File: src/rtl/serial_byte_rx_pkg.sv
// Shared types and constants for the serial byte receiver:
// FSM state encoding, default frame width and the hex-to-segment table.
package serial_rx_pkg;

    localparam int NBITS_DEF = 8;

    typedef enum logic [2:0] {
        IDLE   = 3'd0,
        DATA   = 3'd1,
        PARITY = 3'd2,
        STOP   = 3'd3,
        RESYNC = 3'd4
    } rx_state_t;

    // Segment images indexed by nibble value; bit0=a .. bit6=g, active-high.
    localparam logic [6:0] SEG_LUT [16] = '{
        7'h3F, 7'h06, 7'h5B, 7'h4F,
        7'h66, 7'h6D, 7'h7D, 7'h07,
        7'h7F, 7'h6F, 7'h77, 7'h7C,
        7'h39, 7'h5E, 7'h79, 7'h71
    };

endpackage

File: src/rtl/serial_byte_rx_if.sv
// Receiver-side bundle: the incoming serial line plus everything the
// receiver reports back. The slave side is the receiver itself.
interface serial_byte_rx_if #(
    parameter int NBITS = serial_rx_pkg::NBITS_DEF
);
    logic             serial_in;
    logic [NBITS-1:0] data_out;
    logic             data_valid;
    logic             frame_err;
    logic             parity_err;
    logic             busy;
    logic [7:0]       byte_count;
    logic [7:0]       SEG;

    modport master (
        output serial_in,
        input  data_out, data_valid, frame_err, parity_err, busy, byte_count, SEG
    );

    modport slave (
        input  serial_in,
        output data_out, data_valid, frame_err, parity_err, busy, byte_count, SEG
    );
endinterface

File: src/rtl/serial_byte_rx_hex7seg.sv
// Nibble to seven-segment decode (a..g, active-high), no decimal point.
module hex7seg
    import serial_rx_pkg::*;
(
    input  logic [3:0] hex,
    output logic [6:0] seg
);
    assign seg = SEG_LUT[hex];
endmodule

File: src/rtl/serial_byte_rx.sv
// Serial byte receiver: start bit (0), NBITS data bits LSB first,
// optional even-parity bit, stop bit (1). One bit per clk_2 cycle.
// Optional feature macro: SERIAL_BYTE_RX_PARITY_EN enables the parity bit.
module serial_byte_rx
    import serial_rx_pkg::*;
#(
    parameter int NBITS = NBITS_DEF
) (
    input  logic             clk_2,
    input  logic             reset,
    serial_byte_rx_if.slave  rx
);
    localparam int             CW   = $clog2(NBITS + 1);
    localparam logic [CW-1:0]  LAST = CW'(NBITS - 1);

    rx_state_t        state;
    logic [NBITS-1:0] shreg;
    logic [CW-1:0]    bit_cnt;
    logic [NBITS-1:0] data_out_r;
    logic             data_valid_r;
    logic             frame_err_r;
    logic [7:0]       byte_count_r;
    logic             parity_err_r;
    // Parity failure of the frame in flight, separate from the sticky flag
    // so a stale error from an older frame cannot veto a clean frame.
    logic             par_bad;
    logic [6:0]       seg7;

`ifndef SERIAL_BYTE_RX_PARITY_EN
    assign parity_err_r = 1'b0;
    assign par_bad      = 1'b0;
`endif

    // Frame FSM with all datapath and status registers.
    always_ff @(posedge clk_2 or negedge reset) begin
        if (!reset) begin
            state        <= IDLE;
            shreg        <= '0;
            bit_cnt      <= '0;
            data_out_r   <= '0;
            data_valid_r <= 1'b0;
            frame_err_r  <= 1'b0;
            byte_count_r <= 8'd0;
`ifdef SERIAL_BYTE_RX_PARITY_EN
            parity_err_r <= 1'b0;
            par_bad      <= 1'b0;
`endif
        end else begin
            data_valid_r <= 1'b0;
            case (state)
                IDLE: begin
                    if (!rx.serial_in) begin
                        state   <= DATA;
                        bit_cnt <= '0;
`ifdef SERIAL_BYTE_RX_PARITY_EN
                        par_bad <= 1'b0;
`endif
                    end
                end
                DATA: begin
                    shreg   <= {rx.serial_in, shreg[NBITS-1:1]};
                    bit_cnt <= bit_cnt + 1'b1;
                    if (bit_cnt == LAST) begin
`ifdef SERIAL_BYTE_RX_PARITY_EN
                        state <= PARITY;
`else
                        state <= STOP;
`endif
                    end
                end
                PARITY: begin
`ifdef SERIAL_BYTE_RX_PARITY_EN
                    // Even parity: the parity bit must equal the XOR of the data.
                    if (rx.serial_in != ^shreg) begin
                        par_bad      <= 1'b1;
                        parity_err_r <= 1'b1;
                    end
                    state <= STOP;
`else
                    state <= IDLE;
`endif
                end
                STOP: begin
                    if (rx.serial_in) begin
                        if (!par_bad) begin
                            data_out_r   <= shreg;
                            data_valid_r <= 1'b1;
                            byte_count_r <= byte_count_r + 8'd1;
                            frame_err_r  <= 1'b0;
`ifdef SERIAL_BYTE_RX_PARITY_EN
                            parity_err_r <= 1'b0;
`endif
                        end
                        state <= IDLE;
                    end else begin
                        frame_err_r <= 1'b1;
                        state       <= RESYNC;
                    end
                end
                RESYNC: begin
                    // Wait for the line to return high before hunting a start bit.
                    if (rx.serial_in) begin
                        state <= IDLE;
                    end
                end
                default: state <= IDLE;
            endcase
        end
    end

    hex7seg u_hex7seg (
        .hex (data_out_r[3:0]),
        .seg (seg7)
    );

    assign rx.data_out   = data_out_r;
    assign rx.data_valid = data_valid_r;
    assign rx.frame_err  = frame_err_r;
    assign rx.parity_err = parity_err_r;
    assign rx.busy       = (state != IDLE);
    assign rx.byte_count = byte_count_r;
    assign rx.SEG        = {frame_err_r | parity_err_r, seg7};

endmodule

File: src/flat_wrapper.sv
// flat-port wrapper written by rule: the top's interface ports become plain ports
module serial_byte_rx_flat import serial_rx_pkg::*;
#(
    parameter int NBITS = NBITS_DEF
)
  (clk_2, reset, rx_serial_in, rx_data_out, rx_data_valid, rx_frame_err, rx_parity_err, rx_busy, rx_byte_count, rx_SEG);
  serial_byte_rx_if #(.NBITS(NBITS)) rx_i ();
  input  logic clk_2;
  input  logic reset;
  input wire logic [$bits(rx_i.serial_in)-1:0] rx_serial_in;
  output wire logic [$bits(rx_i.data_out)-1:0] rx_data_out;
  output wire logic [$bits(rx_i.data_valid)-1:0] rx_data_valid;
  output wire logic [$bits(rx_i.frame_err)-1:0] rx_frame_err;
  output wire logic [$bits(rx_i.parity_err)-1:0] rx_parity_err;
  output wire logic [$bits(rx_i.busy)-1:0] rx_busy;
  output wire logic [$bits(rx_i.byte_count)-1:0] rx_byte_count;
  output wire logic [$bits(rx_i.SEG)-1:0] rx_SEG;
  assign rx_i.serial_in = rx_serial_in;
  assign rx_data_out = rx_i.data_out;
  assign rx_data_valid = rx_i.data_valid;
  assign rx_frame_err = rx_i.frame_err;
  assign rx_parity_err = rx_i.parity_err;
  assign rx_busy = rx_i.busy;
  assign rx_byte_count = rx_i.byte_count;
  assign rx_SEG = rx_i.SEG;
  serial_byte_rx #(.NBITS(NBITS)) u_core (.clk_2(clk_2), .reset(reset), .rx(rx_i));
endmodule
File: config.mk
export PLATFORM = asap7
export DESIGN_NAME = serial_byte_rx_flat
export DESIGN_NICKNAME = d
export VERILOG_FILES = /design/src/rtl/serial_byte_rx_pkg.sv /design/src/rtl/serial_byte_rx_if.sv /design/src/rtl/serial_byte_rx_hex7seg.sv /design/src/rtl/serial_byte_rx.sv /design/src/flat_wrapper.sv
export SDC_FILE = /design/constraint.sdc
export NUM_CORES = 1
export LEC_CHECK = 0
export ABC_AREA = 1
export ABC_CLOCK_PERIOD_IN_PS = 259
export BUFFER_PORTS_ARGS = -buffer_cell BUFx2_ASAP7_75t_R
export CORE_MARGIN = 2
export CORE_UTILIZATION = 45
export CORNER = TC
export CTS_BUF_LIST = BUFx8_ASAP7_75t_R
export DETAILED_ROUTE_END_ITERATION = 7
export PLACE_DENSITY = 0.67
export SLEW_MARGIN = 5
export SYNTH_ARGS = -nofsm -noshare
export SYNTH_HDL_FRONTEND = slang
export SYNTH_SLANG_ARGS = --single-unit
File: constraint.sdc
# times in ps, capacitances in fF
create_clock -name clk_2 -period 259 [get_ports clk_2]
set_clock_uncertainty 15 [all_clocks]
set_input_delay 38.85 -clock clk_2 [delete_from_list [all_inputs] [get_ports clk_2]]
set_output_delay 38.85 -clock clk_2 [all_outputs]
set_load 3 [all_outputs]
## After elaboration in Yosys (flattened, before gate mapping)

Memories as Yosys holds them, arrays and structs flattened.
Cells that the tools add are included.

- Bitwise operators: 1
- Equality and inequality tests: 7
- Multiplexer cells: 12
- Reduce and logical (&&, ||, !) cells: 6
- Order comparisons: 1
- $add $sub $neg: 2

Operator list:

| cell | number |
|---|---|
| $mux W7 | 2 |
| $mux W3 | 4 |
| $pmux W3 S4 | 1 |
| $add A8 B1 Y8 const B | 1 |
| $pmux W4 S2 | 1 |
| $ge A5 B5 Y1 const B | 1 |
| $not A4 Y5 | 1 |
| $add A4 B1 Y4 const B | 1 |
| $eq A4 B3 Y1 const B | 1 |
| $mux W4 | 1 |
| $ne A2 B2 Y1 const B | 2 |
| $reduce_and A2 Y1 | 2 |
| $eq A3 B1 Y1 const B | 1 |
| $eq A3 B2 Y1 const B | 1 |
| $eq A3 B3 Y1 const B | 1 |
| $logic_not A3 Y1 | 1 |
| $mux W1 | 3 |
| $reduce_and A3 Y1 | 1 |
| $reduce_bool A3 Y1 | 1 |
| $ne A2 B1 Y1 const B | 1 |
| $reduce_bool A2 Y1 | 1 |

- Memories: 1
- Register bits: 33
- ROM bits: 112
- Output and inout bits: 28
- Word-level logic and storage cells: 37
- Bits of input ports: 3

Memory list:

| memory | depth | width | read ports | clocked after memory_dff | write ports | line | RTL |
|---|---|---|---|---|---|---|---|
| (name not given) | 16 | 7 | 1 | 0 | 0 | serial_byte_rx_hex7seg.sv:8 | `assign seg = SEG_LUT[hex];` |

## Longest topological paths before layout

Gate-level depths: netlist (run 1).

- Depth in word-level cells: 4
- Gate-level depth with buffers: 7
- Mapped depth without buffers: 7

## Hierarchy

A second synthesis (run 1) with hierarchy kept.

- Cell total of the unflattened synthesis: 197
- Area total of the unflattened synthesis: 28.154 um^2

Modules (own cells, without submodules):

| module | cells an instance | seq. area each (um^2) | area an instance (um^2) | times used |
|---|---|---|---|---|
| serial_byte_rx | 157 | 12.510 | 23.386 | 1 |
| hex7seg | 40 | 0.000 | 4.768 | 1 |

## Worst setup path before layout (run 1)

Ideal clock, no wire load.

- Path type: register -> output
- Start point: register u_core.data_out_r[2] (netlist: u_core.rx.data_out[2])
- End point: output rx_SEG[2]
- Data required time: 205.2 ps
- Data arrival time: 201.7 ps
- Cell stages (with the launch flop): 6
- Setup slack: 3.4 ps
- Buffers on the path: 0
- Path through: DFFASRHQNx1 -> INVx2 -> NOR2x1 -> NOR2x1 -> AO21x1 -> AO21x1

- Cells in the longest elaborated chain, start to end: 4

Ends and longest elaborated chain:

| what | line | RTL |
|---|---|---|
| from (decl) | serial_byte_rx.sv:19 | `logic [NBITS-1:0] data_out_r;` |
| from (signal assigned) | serial_byte_rx.sv:86 | `data_out_r <= shreg;` |
| $not A4 Y5 (not written as such) | serial_byte_rx_hex7seg.sv:8 |  |
| $mem_v2 Z16 W7 | -- |  |
| $mux W7 (not written as such) (2 in a row) | serial_byte_rx_hex7seg.sv:8 |  |
| to (decl) | flat_wrapper.sv:17 | `output wire logic [$bits(rx_i.SEG)-1:0] rx_SEG;` |

No other way between the ends. The select of a mux whose other input is x is not followed.

## Worst setup path after layout (run 1)

- Start point: register u_core.data_out_r[1] (netlist: u_core.rx.data_out[1])
- End point: output rx_SEG[0]

The elaborated chain is that of the path after synthesis.

==> results of run 1 <==
power groups by stage:
stage	clock network (mW)	logic, mW	registers [mW]
CTS	0.131	0.549	0.279
floorplan	0	0.397	0.275
detailed placement	0	0.506	0.282
finish	0.129	0.563	0.277
global route	0.137	0.592	0.282
global placement	0	0.505	0.281
metrics by stage:
stage	power, mW	hold slack, ps	std cells
detailed placement	0.787	44.0	312
global route	1.01	5.20	330
CTS	0.959	3.93	326
finish	0.970	-0.110	330
global placement	0.786	43.6	312
floorplan	0.672	2.69	225
Yosys cell counts, drive strengths merged (2+ instances only):
cell and instances:
INV 33, XOR2 5, AOI21 6, OA21 11, NAND2 23, DFFASRHQN 33, NOR3 2, AND3 7
BUF 8, NAND3 2, OAI21 10, OR3 3, AO21 18, NOR2 23, AND2 3
worst max-delay path: cells and delay by family (launching register included):
family	cells	cell delay, ps
DFF	1	76
and+or+nand+nor	4	104
buffers and inverters	1	21
cell families after synthesis:
kind of cell	share of synthesized area (%)
AOI/OAI and AO/OA	18.3
other	0.321
DFF	45.9
xor gates and xnor gates	2.99
buffers and inverters	9.14
and+or+nand+nor	23.4
final cells by class:
cell class / count / share of cell area, %
clock buffer: 6 / 3.00
clock inverter: 1 / 0.125
multi-input combinational: 117 / 35.3
tap: 56 / 4.66
inverter: 33 / 4.62
tie: 34 / 4.24
timing repair buffer: 50 / 12.4
sequential: 33 / 35.7
sequential cells by signal, summed over array words and instances (netlist names):
name,count
u_core.rx.byte_count,8
u_core.rx.data_out,8
u_core.shreg,8
u_core.bit_cnt,4
u_core.state,3
u_core.rx.data_valid,1
u_core.rx.frame_err,1
worst paths after layout:
path / from / endpoint / slack, ps / cells after the start
setup / recovery: u_core.rx.data_out[1] / rx_SEG[0] / -43 / 5
hold / removal: reset / u_core.rx.byte_count[1] / -0.1 / 1
setup reg to reg: u_core.state[1] / u_core.rx.data_out[3] / 14 / 6
hold reg to reg: u_core.shreg[0] / u_core.rx.data_out[0] / 44 / 1
max in group asynchronous: reset / u_core.rx.data_out[1] / 196 / 1
min in group clk_2: rx_serial_in / u_core.shreg[7] / 9 / 2
what timing repair did:
action,4_1_cts,5_1_grt
pin swaps,8,3
setup buffers,7,4
gates resized for setup,11,2
cloned,0,0
setup endpoints to repair,7,7
layer usage:
layer / vias to the layer above / part of all wire, % / routed length [um]
M2: 1013 / 39 / 180
M7: - / 0 / 0
M5: 0 / 3.2 / 15
M6: 0 / 0 / 0
M1: 727 / - / -
M4: 26 / 6.4 / 30
M3: 67 / 52 / 241
==> results.py, run 1 <==
metrics = {
    "run_status": {
        "status": "complete, but fails checks",
        "violations": "hold timing, setup timing",
    },
    "critical_path": {
        "cpMostUsedCell": "NAND2x1",
        "setup.worst_path.end_class": "primary output",
        "critPathMaxStageDelay_ps": 76,
        "critical_path_arrival_ps": 248,
        "path_class": "reg -> out",
        "cp_data_required_time_ps": 205,
        "path_max_fanout": 5,
        "slowest_stage": "DFFASRHQNx1",
        "start_kind": "flop",
        "worstPathCellList": "NAND2x1 -> NOR2x1 -> OR3x1 -> NAND2x1 -> BUFx3",
    },
    "finish": {
        "layout_common_cells": "33 x DFFASRHQNx1, 33 x TIEHIx1, 28 x INVx1",
        "drive_gt1_share_pct": 32.8,
        "fill_cells": 330,
        "num_antenna_cells": 0,
        "fin_area_um2": 35.1,
        "area_growth_pct": 28.6,
        "nNetsFinal": 277,
        "utilization_pct": 60.0,
        "ff_latch_area_um2": 12.5,
        "multi_input_area_um2": 12.4,
    },
    "logic_synthesis": {
        "ys_warn_count": 1,
        "synth_top_area_share_pct": 45.9,
        "synth.cell_area_um2": 27.3,
        "ys_async_sr_fraction_pct": 100,
        "synth.avg_cell_area_um2": 0.141,
        "seq_area_frac_synth_pct": 45.9,
        "synth-seq-cells": 33,
        "synth.largest_area_cell": "DFFASRHQNx1",
        "yosysUniqueCellTypes": 31,
        "synthCells": 193,
        "ys.flop_type": "DFFASRHQNx1",
        "synth_area_leaders": "DFFASRHQNx1 46%, NAND2x1 6.4%, NOR2x1 6.4%",
    },
    "floorplanning": {
        "design.core.area_um2": 58.4,
        "dieWidth_um": 11.8,
        "die-height_um": 11.8,
        "io_pins": 31,
        "start_util_pct": 46.7,
        "rows": 28,
        "dieArea_um2": 139,
    },
    "global_routing": {
        "top_usage_layer": "M2",
        "grt_usage_pct": 4.30,
        "grt_overflow": 0,
        "grt.m2_usage_pct": 9.17,
        "use_m3_pct": 8.78,
        "grt_pass1_vias": 1722,
        "use_m4_pct": 1.68,
        "grt_max_degree": 34,
        "grt_pass1_wl_um": 794,
    },
    "placed_design": {
        "hpwlAfterDp_um": 344,
        "post-place-ws_ps": -1.82,
        "io_buffers": 29,
        "dpl-instance-area_um2": 32.5,
        "gp_congestion": 0.562,
    },
    "clock_tree": {
        "cts_buffer_depth": 2,
        "clkTransAtPathRegs_ps": 14,
        "htree_num_levels": 2,
        "cts_inserted_buffers": 5,
        "root_buffer": "BUFx8",
        "cts_tree": "built",
        "holdBufCountCts": 0,
        "cts_sinks": 33,
        "clkLatencyLatePin_ps": 47,
    },
    "sta": {
        "fmax_mhz": 3310,
        "finalSetupViolCount": 7,
        "fin_ws_ps": -43.1,
        "tightest_slew_ps": 151,
        "hold_ws_ps": -0.110,
        "final.setup.tns_ps": -216,
        "maxSlewViolCount": 0,
        "rsz0062_at_grt": "yes",
        "min_period_over_period_pct": 117,
        "hold_viol_final": 2,
        "slew_headroom_pct": 53.0,
        "period_needed_ps": 302,
    },
    "run": {
        "cap_violations": 0,
    },
    "pwr": {
        "p_per_area_nw_per_um2": 27700,
        "seqPwrFrac_pct": 28.6,
        "ir_drop_v": 0.00497,
        "power_frac_clock_pct": 13.3,
        "p_sw_mw": 0.398,
        "intPower_mw": 0.572,
        "combinationalPowerShare_pct": 58.1,
        "p_leak_nw": 25.5,
        "p_sw_share_pct": 41.0,
    },
    "worst_hold_path": {
        "hold_path_class": "in -> async",
    },
    "route": {
        "drt_wl_total_um": 467,
        "wl_per_cell_um": 1.42,
        "drtIter0Drc": 74,
        "vias": 1833,
        "first_pass_iters": 2,
        "drcViolationCount": 0,
        "viasPerCell": 5.55,
        "ant_nets": 0,
    },
}
Note: power is estimated with default switching activity, not from simulation.
==> run 2, diff against run 1 <==
==> constraint.sdc (replaced) <==
# times in ps, capacitances in fF
create_clock -name clk_2 -period 259 [get_ports clk_2]
set_clock_uncertainty 15 [all_clocks]
set_input_delay 12.95 -clock clk_2 [delete_from_list [all_inputs] [get_ports clk_2]]
set_output_delay 12.95 -clock clk_2 [all_outputs]
set_load 3 [all_outputs]
==> results.py, run 2 (synthesis gave the netlist of run 1 again) <==
metrics = {
    "floorplanning": {
        "io_pins": 31,
        "design.core.area_um2": 58.4,
        "rows": 28,
        "start_util_pct": 46.7,
        "dieArea_um2": 139,
        "dieWidth_um": 11.8,
        "die-height_um": 11.8,
    },
    "sta": {
        "hold_viol_final": 0,
        "fin_ws_ps": -9.02,
        "slew_headroom_pct": 56.0,
        "tightest_slew_ps": 141,
        "final.setup.tns_ps": -16.3,
        "min_period_over_period_pct": 103,
        "fmax_mhz": 3730,
        "period_needed_ps": 268,
        "rsz0062_at_grt": "yes",
        "maxSlewViolCount": 0,
        "finalSetupViolCount": 2,
    },
    "route": {
        "drt_wl_total_um": 464,
        "ant_nets": 0,
        "first_pass_iters": 4,
        "drtIter0Drc": 54,
        "wl_per_cell_um": 1.38,
        "vias": 1864,
        "viasPerCell": 5.55,
        "drcViolationCount": 0,
    },
    "clock_tree": {
        "cts_sinks": 33,
        "cts_buffer_depth": 2,
        "clkTransAtPathRegs_ps": 14,
        "clkLatencyLatePin_ps": 47,
        "htree_num_levels": 2,
        "root_buffer": "BUFx8",
        "cts_inserted_buffers": 5,
        "cts_tree": "built",
    },
    "global_routing": {
        "grt_max_degree": 34,
        "grt_usage_pct": 4.17,
        "grt_pass1_vias": 1726,
        "grt_pass1_wl_um": 770,
        "grt_overflow": 0,
    },
    "critical_path": {
        "cpMostUsedCell": "BUFx3",
        "start_kind": "flop",
        "cp_data_required_time_ps": 231,
        "setup.worst_path.end_class": "primary output",
        "critPathMaxStageDelay_ps": 68,
        "regToRegEndpoint": "u_core.rx.data_out[4]",
        "rr_startpoint": "u_core.state[1]",
        "path_class": "reg -> out",
        "r2r_cells": 6,
        "path_max_fanout": 4,
        "critical_path_arrival_ps": 240,
        "worstPathCellList": "BUFx3 -> AO21x2 -> OAI21x1 -> AOI21x1 -> NOR2x1 -> BUFx3",
        "startpoint": "u_core.rx.data_out[2]",
        "reg2reg_slack_ps": 12,
        "slowest_stage": "DFFASRHQNx1",
        "crit_path_end": "rx_SEG[3]",
    },
    "placed_design": {
        "gp_congestion": 0.554,
        "dpl.cell_count": 310,
        "dpl-instance-area_um2": 32.4,
        "io_buffers": 29,
        "hpwlAfterDp_um": 351,
    },
    "finish": {
        "layout.cells.non_filler": 336,
        "fin_area_um2": 35.4,
        "drive_gt1_share_pct": 33.6,
        "utilization_pct": 60.6,
        "nNetsFinal": 282,
        "ff_latch_area_um2": 12.5,
        "area_growth_pct": 29.7,
        "fill_cells": 355,
        "layout_common_cells": "33 x DFFASRHQNx1, 33 x TIEHIx1, 30 x INVx1",
        "multi_input_area_um2": 12.4,
        "num_antenna_cells": 0,
    },
    "run_status": {
        "status": "complete, but fails checks",
        "violations": "setup timing",
    },
    "pwr": {
        "ir_drop_v": 0.00480,
        "p_per_area_nw_per_um2": 27200,
        "p_leak_nw": 25.9,
        "p_total_mw": 0.963,
    },
    "worst_hold_path": {
        "hold_path_class": "in -> async",
    },
    "run": {
        "cap_violations": 0,
    },
}
[run 2: changes by cell type in the layout (fill, tap and decap cells not counted), moves of 2 or more]
cell | before | now
BUFx2 | 22 | 26
INVx1 | 28 | 30
INVx2 | 3 | 1
INVx3 | 2 | 4
[run 2: through the flow]
stage | hold WS (ps) | worst slack, ps
6_report | 5.00 | -9.02
5_1_grt | 9.24 | -20.6
4_1_cts | 7.46 | -20.7
3_5_place_dp | 29.0 | 8.09
3_3_place_gp | 28.2 | 11.4
2_1_floorplan | -23.2 | 14.8
[run 2: layout make-up]
type | instances | share of cell area [%]
Timing Repair Buffer | 55 | 13.4
Inverter | 33 | 4.66
Tie cell | 34 | 4.20
Multi-Input combinational cell | 117 | 35.0
Clock buffer | 5 | 2.47
Sequential cell | 33 | 35.4
Tap cell | 56 | 4.62
Clock inverter | 3 | 0.371
[run 2: power by group]
| part | internal, mW | total (mW) | switching, mW |
|---|---|---|---|
| Combinational | 0.267 | 0.569 | 0.302 |
| Clock | 0.0676 | 0.117 | 0.0498 |
| Sequential | 0.228 | 0.276 | 0.0481 |
| Total | 0.563 | 0.963 | 0.400 |
[run 2: what timing repair did]
action                     4_1_cts  5_1_grt
pin swaps                        6        5
setup buffers                    4       10
hold endpoints to repair        38        0
resized for setup                8        7
setup endpoints to repair        6       11
gates cloned                     0        0
hold buffers                     4        0
[run 2: worst max-delay path, delay by kind of cell (launching register included)]
kind | cells | cell delay [ps]
AOI/OAI and AO/OA | 3 | 64
and+or+nand+nor | 1 | 11
DFF | 1 | 68
buffers and inverters | 2 | 50
[run 2: layer usage]
layer  share of wire (%)  GRT usage [%]  wire [um]
M2                    39           8.92        181
M3                    51           8.52        235
M7                     0              0          0
M6                     0              0          0
M4                   6.3           1.42         29
M5                   3.9           1.40         18
[run 2: worst min-delay path by stage]
stage                 start                end  slack, ps  cells after the start
6_report              reset    u_core.state[1]          5                      3
5_1_grt        rx_serial_in    u_core.state[2]          9                      4
4_1_cts        rx_serial_in    u_core.state[2]          7                      4
3_5_place_dp          reset  u_core.bit_cnt[2]         29                      1
3_3_place_gp          reset  u_core.bit_cnt[2]         28                      1
2_1_floorplan         reset  u_core.bit_cnt[0]        -23                      0
==> run 3, diff against run 2 <==
SETUP_SLACK_MARGIN = 10.0   (was unset)
==> results.py, run 3 (synthesis gave the netlist of run 1 again) <==
metrics = {
    "finish": {
        "drive_gt1_share_pct": 34.3,
        "utilization_pct": 60.9,
        "num_antenna_cells": 0,
        "fin_area_um2": 35.6,
        "area_growth_pct": 30.5,
        "layout_common_cells": "33 x DFFASRHQNx1, 33 x TIEHIx1, 30 x INVx1",
        "nNetsFinal": 285,
    },
    "clock_tree": {
        "clkLatencyLatePin_ps": 47,
        "cts_sinks": 33,
        "cts_buffer_depth": 2,
        "cts_inserted_buffers": 5,
        "clkTransAtPathRegs_ps": 14,
        "cts_tree": "built",
        "htree_num_levels": 2,
        "root_buffer": "BUFx8",
    },
    "pwr": {
        "p_leak_nw": 26.2,
        "ir_drop_v": 0.00480,
        "p_per_area_nw_per_um2": 27200,
    },
    "global_routing": {
        "use_m4_pct": 1.42,
        "use_m3_pct": 8.45,
        "grt.m2_usage_pct": 8.94,
        "grt_pass1_wl_um": 769,
        "grt_usage_pct": 4.16,
        "top_usage_layer": "M2",
        "grt_overflow": 0,
        "grt_pass1_vias": 1724,
        "grt_max_degree": 34,
    },
    "run_status": {
        "status": "complete, but fails checks",
        "violations": "setup timing",
    },
    "route": {
        "viasPerCell": 5.50,
        "wl_per_cell_um": 1.38,
        "vias": 1863,
        "drcViolationCount": 0,
        "drtIter0Drc": 57,
        "drt_wl_total_um": 468,
        "ant_nets": 0,
        "first_pass_iters": 2,
    },
    "critical_path": {
        "path_class": "reg -> out",
        "reg2reg_slack_ps": 15,
        "startpoint": "u_core.rx.data_out[2]",
        "path_max_fanout": 4,
        "rr_startpoint": "u_core.state[1]",
        "start_kind": "flop",
        "setup.worst_path.end_class": "primary output",
        "critical_path_arrival_ps": 241,
        "cp_data_required_time_ps": 231,
    },
    "sta": {
        "period_needed_ps": 269,
        "hold_ws_ps": 5.37,
        "min_period_over_period_pct": 104,
        "finalSetupViolCount": 2,
        "fin_ws_ps": -9.59,
        "tightest_slew_ps": 141,
        "fmax_mhz": 3720,
        "rsz0062_at_grt": "yes",
        "slew_headroom_pct": 55.9,
        "hold_viol_final": 0,
        "maxSlewViolCount": 0,
    },
    "floorplanning": {
        "io_pins": 31,
        "die-height_um": 11.8,
        "dieWidth_um": 11.8,
        "design.core.area_um2": 58.4,
        "rows": 28,
        "start_util_pct": 46.7,
        "dieArea_um2": 139,
    },
    "worst_hold_path": {
        "hold_path_class": "in -> async",
    },
    "placed_design": {
        "io_buffers": 29,
        "dpl-instance-area_um2": 32.4,
        "hpwlAfterDp_um": 351,
        "gp_congestion": 0.554,
    },
    "run": {
        "cap_violations": 0,
    },
}
[run 3: metal layers]
metal  wire length [um]  part of all wire (%)
M7                    0                     0
M6                    0                     0
M5                   18                   3.8
M4                   29                   6.2
M3                  235                    50
M2                  184                    39
[run 3: through the flow]
stage,setup WS [ps],setup TNS (ps),cells,total power [mW]
2_1_floorplan,14.8,0,225,0.672
3_3_place_gp,11.4,0,310,0.780
3_5_place_dp,8.09,0,310,0.783
4_1_cts,-20.7,-65.3,327,0.928
5_1_grt,-20.6,-60.2,339,1.01
6_report,-9.59,-17.2,339,0.968
[run 3: repair_timing]
action | CTS | global route
gates cloned | 0 | 0
gates resized for setup | 9 | 6
endpoints found under the setup margin | 13 | 11
setup buffers | 5 | 12
hold buffers | 4 | 0
pin swaps | 7 | 6
hold endpoints to repair | 38 | 0
[run 3: report_power, final]
part	leakage (nW)	internal, mW	switching, mW
combinational	19.2	0.271	0.303
sequential	5.66	0.228	0.0480
clock	1.27	0.0676	0.0498
total	26.2	0.567	0.401
[run 3: final timing paths]
check,end,depth (start not counted)
setup reg to reg,u_core.rx.data_out[4],6
min in group clk_2,u_core.state[2],4
hold reg to reg,u_core.rx.data_out[0],1
hold / removal,u_core.bit_cnt[2],3
setup / recovery,rx_SEG[3],6
max in group asynchronous,u_core.shreg[3],3
[run 3: layout make-up]
cell class,count,area [um2]
fillers,353,22.8
flip-flops and latches,33,12.5
multi-input cells,117,12.4
repair buffers,58,4.93
inverters,33,1.65
well taps,56,1.63
tie cells,34,1.49
clock buffers,5,0.875
clock inverters,3,0.131
[run 3: worst max-delay path: stages, from the launching register on]
cell	delay, ps
DFFASRHQNx1	68
BUFx3	29
AO21x2	30
OAI21x1	20
AOI21x1	14
NOR2x1	11
BUFx3	21
